$ cat config.mk
export PLATFORM = asap7
export DESIGN_NAME = seq_matcher
export DESIGN_NICKNAME = d
export VERILOG_FILES = /design/src/rtl/seq_match_pkg.sv /design/src/rtl/seq_match_hist.sv /design/src/rtl/seq_matcher.sv
export SDC_FILE = /design/constraint.sdc
export NUM_CORES = 1
export LEC_CHECK = 0
export BUFFER_PORTS_ARGS = -buffer_cell BUFx2_ASAP7_75t_R
export CORE_UTILIZATION = 51
export CORNER = WC
export CTS_CLUSTER_DIAMETER = 50
export DETAILED_ROUTE_END_ITERATION = 12
export GPL_TIMING_DRIVEN = 0
export PLACE_DENSITY = 0.73
export SKIP_LAST_GASP = 1
export SLEW_MARGIN = 10
export SYNTH_ARGS = -nofsm -noshare
export SYNTH_HDL_FRONTEND = slang
export SYNTH_HIERARCHICAL = 1
export SYNTH_MINIMUM_KEEP_SIZE = 0
export SYNTH_SLANG_ARGS = --single-unit
$ cat constraint.sdc
# times in ps, capacitances in fF
create_clock -name Clk -period 831 [get_ports Clk]
set_input_delay 166.2 -clock Clk [delete_from_list [all_inputs] [get_ports Clk]]
set_output_delay 166.2 -clock Clk [all_outputs]
set_load 5 [all_outputs]
$ cat src/rtl/seq_match_pkg.sv
// Shared constants and the masked-compare helper for the streaming pattern matcher.
package seq_match_pkg;

    // Default build: match the ASCII word "HELLO" coming from a byte source.
    localparam int DEF_DATA_W  = 8;
    localparam int DEF_PAT_LEN = 5;
    localparam int DEF_CNT_W   = 16;
    localparam logic [DEF_PAT_LEN*DEF_DATA_W-1:0] DEF_PATTERN = "HELLO";

    // Widest history the compare helper accepts. Callers zero-extend their
    // history, pattern and mask to this width so one function serves every
    // parameterisation.
    localparam int MAX_BITS = 1024;

    typedef logic [MAX_BITS-1:0] cmp_vec_t;

    // True when every bit selected by mask agrees between hist and pat.
    // mask is already expanded from per-symbol to per-bit form.
    function automatic logic mask_eq(input cmp_vec_t hist,
                                     input cmp_vec_t pat,
                                     input cmp_vec_t mask);
        return ((hist ^ pat) & mask) == '0;
    endfunction

endpackage

$ cat src/rtl/seq_match_hist.sv
// Symbol history shift register plus saturating fill counter.
// Exposes the next-state history and a "full after this symbol" flag so the
// parent can evaluate a hit in the same cycle the final symbol arrives.
module seq_match_hist
    import seq_match_pkg::*;
#(
    parameter int DATA_W  = DEF_DATA_W,
    parameter int PAT_LEN = DEF_PAT_LEN
) (
    input  logic                      clk_i,
    input  logic                      rst_ni,
    input  logic                      shift_i,
    input  logic [DATA_W-1:0]         sym_i,
    input  logic                      sync_zero_i,
    output logic [PAT_LEN*DATA_W-1:0] hist_nx_o,
    output logic                      full_nx_o
);
    localparam int HW = PAT_LEN * DATA_W;
    localparam int FW = $clog2(PAT_LEN + 1);
    localparam logic [FW-1:0] FILL_MAX = FW'(PAT_LEN);

    logic [HW-1:0] hist_q, hist_d;
    logic [FW-1:0] fill_q, fill_inc, fill_d;

    // Advance history and fill counter when a symbol is accepted.
    always_comb begin
        hist_d   = hist_q;
        fill_inc = fill_q;
        if (shift_i) begin
            // Newest symbol enters the low slot; the oldest falls off the top.
            hist_d = (hist_q << DATA_W) | HW'(sym_i);
            if (fill_q != FILL_MAX) begin
                fill_inc = fill_q + 1'b1;
            end
        end
    end

    // sync_zero is kept out of the outputs' cone so the parent's hit logic
    // can feed it back without forming a combinational loop.
    assign fill_d    = sync_zero_i ? '0 : fill_inc;
    assign hist_nx_o = hist_d;
    assign full_nx_o = (fill_inc == FILL_MAX);

    // History and fill state registers.
    always_ff @(posedge clk_i or negedge rst_ni) begin
        if (!rst_ni) begin
            hist_q <= '0;
            fill_q <= '0;
        end else begin
            hist_q <= hist_d;
            fill_q <= fill_d;
        end
    end

endmodule

$ cat src/rtl/seq_matcher.sv
// Streaming pattern detector: compares the last PAT_LEN accepted symbols
// against PATTERN (with per-slot don't-cares) and reports each detection as
// a one-cycle pulse, an LED toggle and a saturating count.
module seq_matcher
    import seq_match_pkg::*;
#(
    parameter int                        DATA_W  = DEF_DATA_W,
    parameter int                        PAT_LEN = DEF_PAT_LEN,
    parameter logic [PAT_LEN*DATA_W-1:0] PATTERN = DEF_PATTERN,
    parameter logic [PAT_LEN-1:0]        MASK    = '1,
    parameter bit                        OVERLAP = 1'b1,
    parameter int                        CNT_W   = DEF_CNT_W
) (
    input  logic              Clk,
    input  logic              Rst,
    input  logic              data_valid,
    input  logic [DATA_W-1:0] data,
    input  logic              clear,
    output logic              match,
    output logic              led,
    output logic [CNT_W-1:0]  match_cnt
);
    localparam int HW = PAT_LEN * DATA_W;
    localparam logic [CNT_W-1:0] CNT_MAX = '1;

    logic             accept;
    logic             full_nx;
    logic             hit;
    logic             sync_zero;
    logic [HW-1:0]    hist_nx;
    logic [HW-1:0]    bitmask;
    cmp_vec_t         hist_ext, pat_ext, mask_ext;
    logic             match_q, match_d;
    logic             led_q, led_d;
    logic [CNT_W-1:0] cnt_q, cnt_d;

    // clear wins over a symbol presented in the same cycle.
    assign accept = data_valid & ~clear;

    // Restart detection on clear, and after every hit when matches may not
    // share symbols.
    assign sync_zero = clear | (hit & ~OVERLAP);

    seq_match_hist #(
        .DATA_W  (DATA_W),
        .PAT_LEN (PAT_LEN)
    ) u_hist (
        .clk_i       (Clk),
        .rst_ni      (Rst),
        .shift_i     (accept),
        .sym_i       (data),
        .sync_zero_i (sync_zero),
        .hist_nx_o   (hist_nx),
        .full_nx_o   (full_nx)
    );

    // Expand the per-symbol mask to a per-bit mask.
    for (genvar i = 0; i < PAT_LEN; i++) begin : g_mask
        assign bitmask[i*DATA_W +: DATA_W] = {DATA_W{MASK[i]}};
    end

    // Zero-extend operands to the helper's fixed width.
    always_comb begin
        hist_ext         = '0;
        pat_ext          = '0;
        mask_ext         = '0;
        hist_ext[HW-1:0] = hist_nx;
        pat_ext[HW-1:0]  = PATTERN;
        mask_ext[HW-1:0] = bitmask;
    end

    // A hit is judged on the history as it will be after this symbol, so the
    // pulse appears in the cycle right after the final symbol is presented.
    assign hit = accept & full_nx & mask_eq(hist_ext, pat_ext, mask_ext);

    // Next-state for the pulse, LED and saturating counter.
    always_comb begin
        match_d = hit;
        led_d   = led_q;
        cnt_d   = cnt_q;
        if (clear) begin
            match_d = 1'b0;
            cnt_d   = '0;
        end else if (hit) begin
            led_d = ~led_q;
            if (cnt_q != CNT_MAX) begin
                cnt_d = cnt_q + 1'b1;
            end
        end
    end

    // Output registers; the LED idles lit out of reset.
    always_ff @(posedge Clk or negedge Rst) begin
        if (!Rst) begin
            match_q <= 1'b0;
            led_q   <= 1'b1;
            cnt_q   <= '0;
        end else begin
            match_q <= match_d;
            led_q   <= led_d;
            cnt_q   <= cnt_d;
        end
    end

    assign match     = match_q;
    assign led       = led_q;
    assign match_cnt = cnt_q;

endmodule
**Word level (Yosys, flattened, before mapping)**

Index checks and enable logic that the tools add are counted.

- $add $sub $neg: 2
- Muxes and demuxes: 8
- Reductions and logical operators: 5
- Bitwise gates (word level): 7
- Equal/unequal tests: 3

Operator list:

| kind | count |
|---|---|
| 1024-bit zero test | 1 |
| 16-bit two-way mux | 3 |
| 40-bit two-way mux | 1 |
| 40-bit by 8-bit OR with 40-bit output | 1 |
| 16-bit by 1-bit adder with 16-bit output (second input constant) | 1 |
| 16-bit != test (second input constant) | 1 |
| 16-bit NOT | 1 |
| 3-bit two-way mux | 3 |
| 2-bit AND reduction | 2 |
| 2-bit nonzero test | 2 |
| 3-bit by 1-bit adder with 3-bit output (second input constant) | 1 |
| 1-bit bitwise AND | 3 |
| 3-bit equality test (second input constant) | 1 |
| 3-bit != test (second input constant) | 1 |
| 1-bit NOT | 2 |
| 1-bit two-way mux | 1 |

- Bits of input ports: 12
- Flip-flop bits (word level): 61
- Output and inout bits: 18

**Longest topological paths before layout**

Gate-level depths: netlist of the first run.

- Word-level depth: 8
- Gate-level depth with buffers: 14
- Mapped depth without buffers: 11

**Modules after synthesis**

The synthesis of the first run kept the hierarchy.

Modules (own cells, without submodules):

| module | seq. area each (um^2) | instances | cells an instance | area each (um^2) |
|---|---|---|---|---|
| seq_match_hist | 16.300 | 1 | 149 | 27.017 |
| seq_matcher | 6.823 | 1 | 134 | 17.554 |

**Worst setup path after synthesis of the first run**

Ideal clock, no wire load.

- Path type: input to register
- Start point: in clear
- End point: reg cnt_q[1], in the netlist match_cnt[1]
- Buffers on the path: 3
- Path slack: 83.1 ps
- Arrival: 715.0 ps
- Cell stages on the path: 14
- Required time: 798.0 ps
- Setup time: 33.0 ps
- Cell sequence: INVx1 > AND2x2 > BUFx6f > INVx4 > BUFx12f > NAND2x1 > OA21x2 > AND4x1 > AND5x1 > AND4x1 > AND3x1 > AO21x1 > OA211x2 > BUFx3

- Longest elaborated chain between the ends: 8
- Elaborated cells between the ends (all ways): 13
- Those cells by class: eq/ne: 1; mux: 3; bitwise: 5; reduce/logical: 4

Ends and longest elaborated chain:

| item | RTL line | text |
|---|---|---|
| start, declared | seq_matcher.sv:18 | `input logic clear,` |
| 1-bit NOT (no source line) | - |  |
| 1-bit bitwise AND | seq_matcher.sv:38 | `assign accept = data_valid & ~clear;` |
| net accept | seq_matcher.sv:26 | `logic accept;` |
| 40-bit two-way mux | seq_match_hist.sv:29 | `if (shift_i) begin` |
| net hist_nx[1] | seq_matcher.sv:30 | `logic [HW-1:0] hist_nx;` |
| 16-bit NOT (no source line) | - |  |
| 1024-bit zero test | seq_match_pkg.sv:22 | `return ((hist ^ pat) & mask) == '0;` |
| 1-bit bitwise AND | seq_matcher.sv:74 | `assign hit = accept & full_nx & mask_eq(hist_ext, pat_ext, mask_ext);` |
| 2-bit nonzero test (no source line) | - |  |
| 2-bit AND reduction (no source line) | - |  |
| end signal, assigned | seq_matcher.sv:101 | `cnt_q <= cnt_d;` |
| end, declared | seq_matcher.sv:35 | `logic [CNT_W-1:0] cnt_q, cnt_d;` |

The timed path passes the listed nets, and every way through them passes these cells.
A chain may end at the register's enable or synchronous reset.

**Final worst setup path of the first run**

Same ends and word-level chain as after synthesis.

==> summary.md, run 1 <==
| Metric | Value |
|---|---|
| Status | completed |
| Flops & latches, synth | 61 |
| YS warnings | 33 |
| Comb pwr share | between 10% and 20% |
| Slowest cell on the critical path | AND4x1 |
| IO Port Bufs | 29 |
| Clock power share | 32.9% |
| Startpoint Class | input port |
| Post-DP HPWL | between 500 and 600 um |
| Crit path cell chain | BUFx2 -> INVx1 -> AND2x2 -> BUFx6f -> INVx4 -> BUFx12f -> NAND2x1 -> OA21x2 -> AND4x1 -> AND5x1 -> AND4x1 -> AND3x1 -> AO21x1 -> OA211x2 -> BUFx3 |
| Critical path required time | roughly 890 ps |
| Sequential share of power | about half |
| R2R depth | 8 |
| Min-Delay Path Class | input port to async pin |
| Diode count | 0 |
| Critical Path Max Stage Delay | slightly above 80 ps |
| Core Rows | 34 |
| Total length of routed wires | 737 um |
| Avg WL per Cell | 1.61 um |
| Avg Inst Size Synth | around 0.16 um2 |
| Final hold violation count | 0 |
| Critical-path maximum fanout | 10 |
| Crit. End Element | flop |
| Crit path from | clear |
| Clk slew on worst S/H paths | 53 ps |
| Io pins | 30 |
| LEAKAGE | approximately 570 nW |
| Final Instance Area | approximately 53 um2 |
| GRT overflow | 0 |
| DIE AREA | around 130 um2 |
| PostCTS Resize Cnt | 0 |
| Crit path DAT | approximately 830 ps |
| Global-route wire length before repair | about 1.2 mm |
| Post-synth cell types | 30 |
| Synthesized area | ~45 um2 |
| Vias in the first global route | around 2700 |
| CTS tree | done |
| WP buf/inv | 6 |
| Total Power | 0.138 mW |
| Worst R2R Setup Slack | between 200 and 250 ps |
| Area of the core | 85.3 um2 |
| Vias | between 2000 and 3000 |
| Final period utilization | between 90 and 100% |
| Critical Path Most Common Cell | AND4x1 |
| Die extent in x | about 11 um |
| Gp weighted congestion | between 0.5 and 0.6 |
| RR Startpoint | match_cnt[3] |
| Placed cells | between 400 and 500 |
| PwrDens | around 2600 nW/um2 |
| Num CTS Buffers | 9 |
| RSZ-0062 raised after global routing | false |
| Synthesis-to-layout area growth | 19.7% |
| Highest clock rate | around 1300 MHz |
| Net Sw Frac | between 30% and 40% |
| Register area share after synthesis | between 50% and 60% |
| Switching power | 0.0438 mW |
| Final Critical Period | about 770 ps |
| Layout cell share with drive strength beyond 1 | between 30% and 40% |
| Non-Filler Instances | about 460 |
| Fin Clk Skew | approximately 10 ps |
| Residual DRC | 0 |
| Nets@finish | a little under 400 |
| Post-layout util | 62.6% |
| Die H | 11.3 um |
| Final setup violation count | 0 |
| Max Cap Violations | 0 |
| Post-DP Area | 51.8 um2 |
| Post-CTS setup buffers | 0 |
| Peak VDD IR | about 0.00094 V |
| Vias per inst | around 6.2 |
| H-tree levels | 3 |
| Largest net degree at the start of global routing | 25 |
| Root buffer cell | BUFx2 |
| Clock Latency Late Sink | around 95 ps |
| Initial Utilization | approximately 52% |
| Slew @ Worst Pin | roughly 110 ps |
| CTS Buffer Depth | 2 |
| Syn Inst Count | 283 |
| CP delay by family, top | simple AND/OR/NAND/NOR gates |
| Final Max Slew Viols | 0 |
| Reg-to-Reg End | match_cnt[10] |
| Internal Power | roughly 0.094 mW |
| Hold_buf cts | 0 |
| Critical path class | input port to flop |
| Slew margin rel. | between 60% and 70% |
| Drt pass-1 iters | 2 |
| CTS Sinks | slightly above 60 |
| Post-DRT Antenna Nets | 0 |
| Iter 0 DRT Violations | 53 |
| GRT Resource Usage Total | roughly 7.7% |
## sequential cells by signal (all words and copies together), names as in the netlist
signal	flops
u_hist/fill_q	3
u_hist/hist_q	40
led	1
match	1
match_cnt	16
## how the worst max path moves through the flow
stage / cells past startpoint / slack (ps) / endpoint
after floorplan: 14 / 83 / match_cnt[1]
after global placement: 15 / -25 / match_cnt[1]
after detailed placement: 15 / -28 / match_cnt[1]
after CTS: 15 / 66 / match_cnt[1]
after global routing: 15 / 51 / match_cnt[1]
final: 15 / 64 / match_cnt[1]
## stage by stage
stage | TNS (ps) | hold WS (ps) | worst slack (ps)
after floorplan | 0 | 75.3 | 83.1
after global placement | -93.0 | 78.8 | -24.5
after detailed placement | -151 | 80.4 | -28.5
after CTS | 0 | 62.1 | 66.1
after global routing | 0 | 55.8 | 51.1
final | 0 | 62.8 | 63.6
## metal layers
metal	wire, um	track usage [%]	vias to the layer above
M6	0	0	0
M4	64	2.47	25
M7	0	0	-
M2	276	17.5	1597
M3	373	15.5	146
M1	-	-	1077
M5	22	2.17	0
## kinds of logic after synthesis
| logic type | count (synthesis) | share of synthesized area, % |
|---|---|---|
| AO/OA/AOI/OAI | 72 | 18.5 |
| buffers and inverters | 47 | 7.36 |
| flip-flops | 61 | 51.9 |
| XOR/XNOR | 5 | 1.80 |
| AND/OR/NAND/NOR | 96 | 20.3 |
| other | 2 | 0.196 |
## power groups by stage
stage / Combinational (mW) / Sequential, mW / Clock (mW)
floorplan: 0.0181 / 0.0710 / 0
global placement: 0.0219 / 0.0718 / 0
detailed placement: 0.0229 / 0.0719 / 0
CTS: 0.0230 / 0.0701 / 0.0454
global route: 0.0244 / 0.0705 / 0.0476
finish: 0.0229 / 0.0700 / 0.0455
## final cells by class
cell class	count	area (um2)
Tap cell	68	1.98
Sequential cell	61	23.1
Timing Repair Buffer	31	2.71
Inverter	30	1.36
Fill cell	437	31.9
Clock inverter	4	0.350
Clock buffer	12	1.14
Multi-Input combinational cell	173	18.1
Buffer	17	1.92
Tie cell	61	2.67
## cells in the final DEF, fill, tap and decap left out, types with 2 or more instances in the layout
| cell | netlist | final |
|---|---|---|
| NOR2x1 | 8 | 8 |
| NAND2x1 | 12 | 12 |
| OAI22x1 | 3 | 3 |
| BUFx6f | 2 | 2 |
| OR2x2 | 9 | 9 |
| AND2x2 | 35 | 35 |
| TIEHIx1 | 2 | 61 |
| INVx4 | 1 | 3 |
| AO21x1 | 7 | 7 |
| DFFASRHQNx1 | 61 | 61 |
| AOI21x1 | 32 | 32 |
| OAI21x1 | 11 | 11 |
| AND5x1 | 2 | 2 |
| OA21x2 | 11 | 11 |
| OR3x1 | 9 | 9 |
| AND4x1 | 6 | 6 |
| OR5x1 | 3 | 3 |
| XNOR2x2 | 5 | 5 |
| INVx1 | 29 | 29 |
| OA211x2 | 6 | 6 |
| AOI211x1 | 2 | 2 |
| BUFx12f | 2 | 3 |
| BUFx2 | 2 | 40 |
| BUFx3 | 11 | 12 |
| AND3x1 | 4 | 4 |
| OR4x1 | 4 | 4 |
| BUFx10 | 0 | 2 |
## cells in the mapped netlist (all sizes together)
master     count  area, um2
DFFASRHQN     61       23.1
AND2          35       3.06
AOI21         32       3.73
INV           30       1.36
BUF           17       1.92
NAND2         13       1.20
OA21          11       1.12
OAI21         11       1.28
OR3           10      0.889
OR2            9      0.787
NOR2           8      0.700
AO21           7      0.612
AND4           6      0.612
OA211          6      0.700
XNOR2          5      0.802
AND3           4      0.350
OR4            4      0.408
OAI22          3      0.437
OR5            3      0.350
AND5           2      0.233
AOI211         2      0.350
NAND3          2      0.452
TIEHI          2     0.0875
No activity file was read; power rests on OpenSTA's default activity.
==> run 2: changes to the inputs <==
- CORE_ASPECT_RATIO: default -> 0.7
- clock period: 831 -> 760 ps (I/O delays scaled with it)
==> run 2 against run 1 <==
Against the previous run: core utilization rose by 0.59 points; register-to-register slack worse by 71 ps; power grew 12%; first-iteration DRC count rose by 1.9%; sequential share of layout area up 0.19 points; die area up 0.46%; clock-buffer cell count rose by 1; non-clock buffer count unchanged; hold slack got worse by 1.3 ps; critical path type unchanged; critical endpoint unchanged.
==> summary.md, run 2 (same netlist as run 1, synthesis figures left out) <==
| Metric | Value |
|---|---|
| Core Rows | 28 (-18%) |
| Internal Power | 0.110 mW (+17%) |
| LEAKAGE | 569 nW (+0.63%) |
| Critical path required time | 815 ps (-77 ps) |
| Switching power | 0.0437 mW (-0.12%) |
| Area of the core | 84.1 um2 (-1.4%) |
| Layout cell share with drive strength beyond 1 | 34.4% (-0.080 points) |
| Comb pwr share | 16.2% (-0.4 points) |
| Post-CTS setup buffers | 0 (unchanged) |
| CTS Sinks | 61 (unchanged) |
| R2R depth | 8 (unchanged) |
| Final setup violation count | 0 (unchanged) |
| Drt pass-1 iters | 4 (+2) |
| Hold slack | 61.5 ps (-1.31 ps) |
| Critical path class | input port to flop |
| GRT Resource Usage Total | 7.64% (-0.027 points) |
| Largest register by flop count | u_hist/hist_q |
| Final Max Slew Viols | 0 (unchanged) |
| Post-Place Setup Slack | -91.0 ps (-62.5 ps) |
| Root buffer cell | BUFx4 |
| RSZ-0062 raised after global routing | false |
| H-tree levels | 3 (unchanged) |
| Final Critical Period | between 700 and 800 ps |
| Residual DRC | 0 (unchanged) |
| Slew margin rel. | 70.9% (+6.4 points) |
| M4 GRT Util | 3.06% (+0.58 points) |
| Net Sw Frac | 28.3% (-3.4 points) |
| IO Port Bufs | 29 (unchanged) |
| Critical Path Max Stage Delay | 82 ps (about the same) |
| Max Cap Violations | 0 (unchanged) |
| Slew @ Worst Pin | 93.1 ps (-20.4 ps) |
| Sequential share of power | 49.7% (-0.9 points) |
| Post-DP Area | 51.5 um2 (-0.67%) |
| DIE AREA | 129 um2 (+0.46%) |
| GRT overflow | 0 (unchanged) |
| PwrDens | 2910 nW/um2 (+12%) |
| Final hold violation count | 0 (unchanged) |
| Synthesis-to-layout area growth | 19.1% |
| CTS tree | done |
| Post-layout util | 63.1% (+0.59 points) |
| Post-DP HPWL | 580 um (+1.3%) |
| Critical-path maximum fanout | 10 (unchanged) |
| Global-route wire length before repair | 1.26 mm (+1.4%) |
| Die extent in x | 13.2 um (+16%) |
| Vias in the first global route | 2644 (-1.7%) |
| Startpoint Class | input port |
| Nets@finish | 396 (unchanged) |
| Final setup TNS | 0 ps (unchanged) |
| Peak VDD IR | 0.00139 V (+47%) |
| Post-DRT Antenna Nets | 0 (unchanged) |
| Crit path DAT | 792 ps (-36 ps) |
| Clock Latency Late Sink | 88 ps (-7 ps) |
| Vias per inst | 6.41 (+3.0%) |
| Clock power share | 34.1% (+1.2 points) |
| Critical Path Most Common Cell | AND4x1 |
| Crit path cell chain | BUFx2 -> INVx2 -> AND2x2 -> BUFx6f -> INVx4 -> BUFx12f -> NAND2x1 -> OA21x2 -> AND4x1 -> AND5x1 -> AND4x1 -> AND3x1 -> AO21x1 -> OA211x2 -> BUFx3 |
| Vias | 2840 (-0.18%) |
| GRT Max-Usage Layer | M2 |
| Most frequent cells in the layout | DFFASRHQNx1 (61), TIEHIx1 (61), AND2x2 (35) |
| GR Layer Usage M3 | 13.9% (-1.6 points) |
| M2 Usage GRT | 18.7% (+1.2 points) |
| Crit. End Element | flop |
| Io pins | 30 (unchanged) |
| Critical path depth | 15 (unchanged) |
| Total length of routed wires | 750 um (+1.8%) |
| Diode count | 0 (unchanged) |
| Gp weighted congestion | 0.562 (+11%) |
| Final Instance Area | 53.1 um2 (-0.44%) |
| Status | completed |
| Clk slew on worst S/H paths | 30 ps (-23 ps) |
| Iter 0 DRT Violations | 54 (+1.9%) |
| Final worst slack | 22.9 ps (-40.7 ps) |
| Filler cell count in the final layout | 478 (+9.4%) |
| Die H | 9.82 um (-13%) |
| Largest net degree at the start of global routing | 29 (+16%) |
| Min-Delay Path Class | input port to async pin |
| Num CTS Buffers | 9 (unchanged) |
| Fin Clk Skew | 5.64 ps (-4.40 ps) |
| Hold_buf cts | 0 (unchanged) |
| Max FFs per register | 40 (unchanged) |
| Final period utilization | between 90% and 100% |
| CTS Buffer Depth | 2 (unchanged) |
| Highest clock rate | approximately 1400 MHz |
| WP buf/inv | 6 (unchanged) |
| Slowest cell on the critical path | AND4x1 |
| CP delay by family, top | simple AND/OR/NAND/NOR gates |
| Initial Utilization | 53.0% (+0.73 points) |
| Avg WL per Cell | 1.69 um (+5.0%) |
[run 2: changes by cell type in the layout (fill, tap and decap cells not counted)]
cell,previous run,this run
BUFx2,40,31
BUFx4,0,9
BUFx8,0,3
BUFx10,2,0
INVx4,3,1
INVx1,29,28
INVx2,0,1
INVx5,1,0
[run 2: metal layers]
| layer | vias to the layer above | wire length (um) |
|---|---|---|
| M2 | 1581 | 307 |
| M6 | 0 | 0 |
| M1 | 1075 | - |
| M7 | - | 0 |
| M3 | 156 | 353 |
| M4 | 28 | 70 |
| M5 | 0 | 18 |
[run 2: path summary, 6_finish.rpt]
kind | start | endpoint | slack [ps]
worst max-delay path | clear | match_cnt[1] | 23
worst min-delay path | Rst | u_hist/hist_q[5] | 61
worst max register to register | match_cnt[3] | match_cnt[1] | 134
worst min register to register | u_hist/hist_q[35] | u_hist/hist_q[35] | 78
max in group asynchronous | Rst | led | 553
min in group Clk | u_hist/hist_q[35] | u_hist/hist_q[35] | 78
[run 2: stage by stage]
| stage | std cells | power, mW |
|---|---|---|
| detailed placement | 429 | 0.104 |
| floorplan | 342 | 0.0974 |
| global route | 443 | 0.160 |
| CTS | 443 | 0.155 |
| global placement | 427 | 0.102 |
| finish | 443 | 0.155 |
[run 2: power groups by stage]
stage	registers, mW	clock network, mW	logic [mW]
2_1_floorplan	0.0777	0	0.0198
3_3_place_gp	0.0786	0	0.0239
3_5_place_dp	0.0786	0	0.0250
4_1_cts	0.0770	0.0534	0.0250
5_1_grt	0.0775	0.0559	0.0267
6_report	0.0769	0.0528	0.0251
[run 2: cell type report]
| type | count | area (um2) | area share (%) |
|---|---|---|---|
| Multi-Input combinational cell | 173 | 18.1 | 34.0 |
| Tie cell | 61 | 2.67 | 5.02 |
| Clock inverter | 1 | 0.0729 | 0.137 |
| Sequential cell | 61 | 23.1 | 43.5 |
| Clock buffer | 13 | 1.52 | 2.86 |
| Tap cell | 56 | 1.63 | 3.08 |
| Inverter | 30 | 1.37 | 2.58 |
| Buffer | 17 | 1.92 | 3.62 |
| Timing Repair Buffer | 31 | 2.71 | 5.11 |
[run 2: repair_timing]
action	4_1_cts	5_1_grt
gates resized for setup	1	0
setup endpoints to repair	1	0
hold endpoints to repair	0	0
==> run 3: changes to the inputs <==
- clock period: 760 -> 940 ps (I/O delays scaled with it)
==> run 3 against run 2 <==
Against the previous run: setup slack better by 110 ps; register-to-register slack better by 180 ps; sequential share of layout area hardly changed; via count stayed put; clock power is 19% lower; die area stayed put; global-route usage stayed put; sequential cell count stayed put; clock skew stayed put; combinational power is 19% lower; critical path type unchanged.
==> summary.md, run 3 (same netlist as run 1, synthesis figures left out) <==
| Metric | Value |
|---|---|
| Largest net degree at the start of global routing | 29 (unchanged) |
| Io pins | 30 (unchanged) |
| Global-route wire length before repair | 1.26 mm (unchanged) |
| Switching power | 0.0354 mW (-19%) |
| Layout cell share with drive strength beyond 1 | 34.1% (-0.26 points) |
| H-tree levels | 3 (unchanged) |
| GRT overflow | 0 (unchanged) |
| RSZ-0062 raised after global routing | false |
| CTS Sinks | 61 (unchanged) |
| PwrDens | 2360 nW/um2 (-19%) |
| M4 WL | 70 um (unchanged) |
| Worst R2R Setup Slack | 314 ps (+180 ps) |
| Reg-to-Reg End | match_cnt[1] |
| Core Rows | 28 (unchanged) |
| R2R depth | 8 (unchanged) |
| Post-layout util | 63.1% (about the same) |
| DIE AREA | 129 um2 (unchanged) |
| WL M3 | 353 um (unchanged) |
| Status | completed |
| Total length of routed wires | 750 um (unchanged) |
| Vias | 2840 (unchanged) |
| Final Max Slew Viols | 0 (unchanged) |
| Vias in the first global route | 2644 (unchanged) |
| Startpoint Class | input port |
| Fin Clk Skew | 5.64 ps (unchanged) |
| Diode count | 0 (unchanged) |
| Net Sw Frac | 28.2% (-0.030 points) |
| Critical path required time | 995 ps (+180 ps) |
| Hold Crit Depth | 1 |
| Gp weighted congestion | 0.562 (unchanged) |
| Post-DRT Antenna Nets | 0 (unchanged) |
| Worst Min Path Start | u_hist/hist_q[35] |
| RR Startpoint | match_cnt[3] |
| Post-CTS setup buffers | 0 (unchanged) |
| Comb pwr share | 16.2% (about the same) |
| Peak VDD IR | 0.00112 V (-19%) |
| Final setup violation count | 0 (unchanged) |
| Min-Delay Path Class | flop to flop |
| Iter 0 DRT Violations | 54 (unchanged) |
| Final setup TNS | 0 ps (unchanged) |
| WHS Endpoint | u_hist/hist_q[35] |
| PostCTS Resize Cnt | 0 (-1) |
| Num CTS Buffers | 9 (unchanged) |
| Crit. End Element | flop |
| Die extent in x | 13.2 um (unchanged) |
| Clock Latency Late Sink | 88 ps (about the same) |
| Max FFs per register | 40 (unchanged) |
| Nets@finish | 396 (unchanged) |
| Slew @ Worst Pin | 120 ps (+27.0 ps) |
| Critical-path maximum fanout | 10 (unchanged) |
| Slew margin rel. | 62.5% (-8.4 points) |
| Avg WL per Cell | 1.69 um (unchanged) |
| Hold slack | 78.2 ps (+16.7 ps) |
| Area of the core | 84.1 um2 (unchanged) |
| CTS tree | done |
| Drt pass-1 iters | 4 (unchanged) |
| Crit path DAT | 860 ps (+68 ps) |
| LEAKAGE | 568 nW (about the same) |
| Vias per inst | 6.41 (unchanged) |
| Final Critical Period | slightly above 800 ps |
| Final hold violation count | 0 (unchanged) |
| Internal Power | 0.0893 mW (-19%) |
| Largest register by flop count | u_hist/hist_q |
| Critical path class | input port to flop |
| Synthesis-to-layout area growth | 19.1% (about the same) |
| Total Power | 0.125 mW (-19%) |
| Hold_buf cts | 0 (unchanged) |
| GRT Resource Usage Total | 7.64% (unchanged) |
| Sequential share of power | 49.7% (about the same) |
| Post-DP HPWL | 580 um (unchanged) |
| Filler cell count in the final layout | 476 (-0.42%) |
| Most frequent cells in the layout | DFFASRHQNx1 (61), TIEHIx1 (61), AND2x2 (35) |
| Final period utilization | between 80% and 90% |
| Root buffer cell | BUFx4 |
| Initial Utilization | 53.0% (unchanged) |
| Max Cap Violations | 0 (unchanged) |
| CTS Buffer Depth | 2 (unchanged) |
| Die H | 9.82 um (unchanged) |
| Clk slew on worst S/H paths | 30 ps (about the same) |
| M2 WL | 307 um (unchanged) |
| Clock power share | 34.1% (about the same) |
| Residual DRC | 0 (unchanged) |
| Highest clock rate | 1240 MHz |
| IO Port Bufs | 29 (unchanged) |
## run 3: cell types whose count changed in the layout (fill, tap and decap cells not counted)
cell   previous run  this run
INVx1            28        29
INVx2             1         0
## run 3: through the flow
| step | instances | cell area (um2) | setup WS [ps] |
|---|---|---|---|
| detailed placement | 429 | 51.5 | 53.0 |
| global route | 443 | 53.1 | 126 |
| CTS | 443 | 53.1 | 142 |
| finish | 443 | 53.1 | 134 |
| floorplan | 342 | 47.2 | 170 |
| global placement | 427 | 50.9 | 57.6 |
## run 3: metal layers
| metal | global-route usage [%] | share of wire (%) |
|---|---|---|
| M4 | 3.06 | 9.3 |
| M5 | 2.10 | 2.4 |
| M2 | 18.7 | 41 |
| M7 | 0 | 0 |
| M6 | 0 | 0 |
| M3 | 13.9 | 47 |
## run 3: how the worst max path moves through the flow
stage          startpoint           end  slack [ps]  cells after the start
6_report            clear  match_cnt[1]         134                     15
5_1_grt             clear  match_cnt[1]         126                     15
4_1_cts             clear  match_cnt[1]         142                     15
3_5_place_dp        clear  match_cnt[1]          53                     15
3_3_place_gp        clear  match_cnt[1]          58                     15
2_1_floorplan       clear  match_cnt[1]         170                     14
## run 3: final cells by class
class / count / area (um2) / area share (%)
clock inverter: 1 / 0.0729 / 0.137
multi-input combinational: 173 / 18.1 / 34.1
tap: 56 / 1.63 / 3.08
inverter: 30 / 1.36 / 2.55
tie: 61 / 2.67 / 5.03
clock buffer: 13 / 1.52 / 2.86
sequential: 61 / 23.1 / 43.6
timing repair buffer: 31 / 2.71 / 5.11
buffer: 17 / 1.92 / 3.63
## run 3: worst max-delay path, cell delays in order
cell and delay [ps]:
BUFx2 40, INVx1 68, AND2x2 49, BUFx6f 32, INVx4 19, BUFx12f 32
NAND2x1 20, OA21x2 36, AND4x1 47, AND5x1 63, AND4x1 82, AND3x1 74
AO21x1 37, OA211x2 41, BUFx3 26
## run 3: power by group through the flow
stage / sequential, mW / clock, mW / combinational, mW
after detailed placement: 0.0636 / 0 / 0.0203
after floorplan: 0.0628 / 0 / 0.0160
after CTS: 0.0623 / 0.0432 / 0.0203
after global routing: 0.0627 / 0.0452 / 0.0216
after global placement: 0.0636 / 0 / 0.0194
final: 0.0622 / 0.0427 / 0.0203
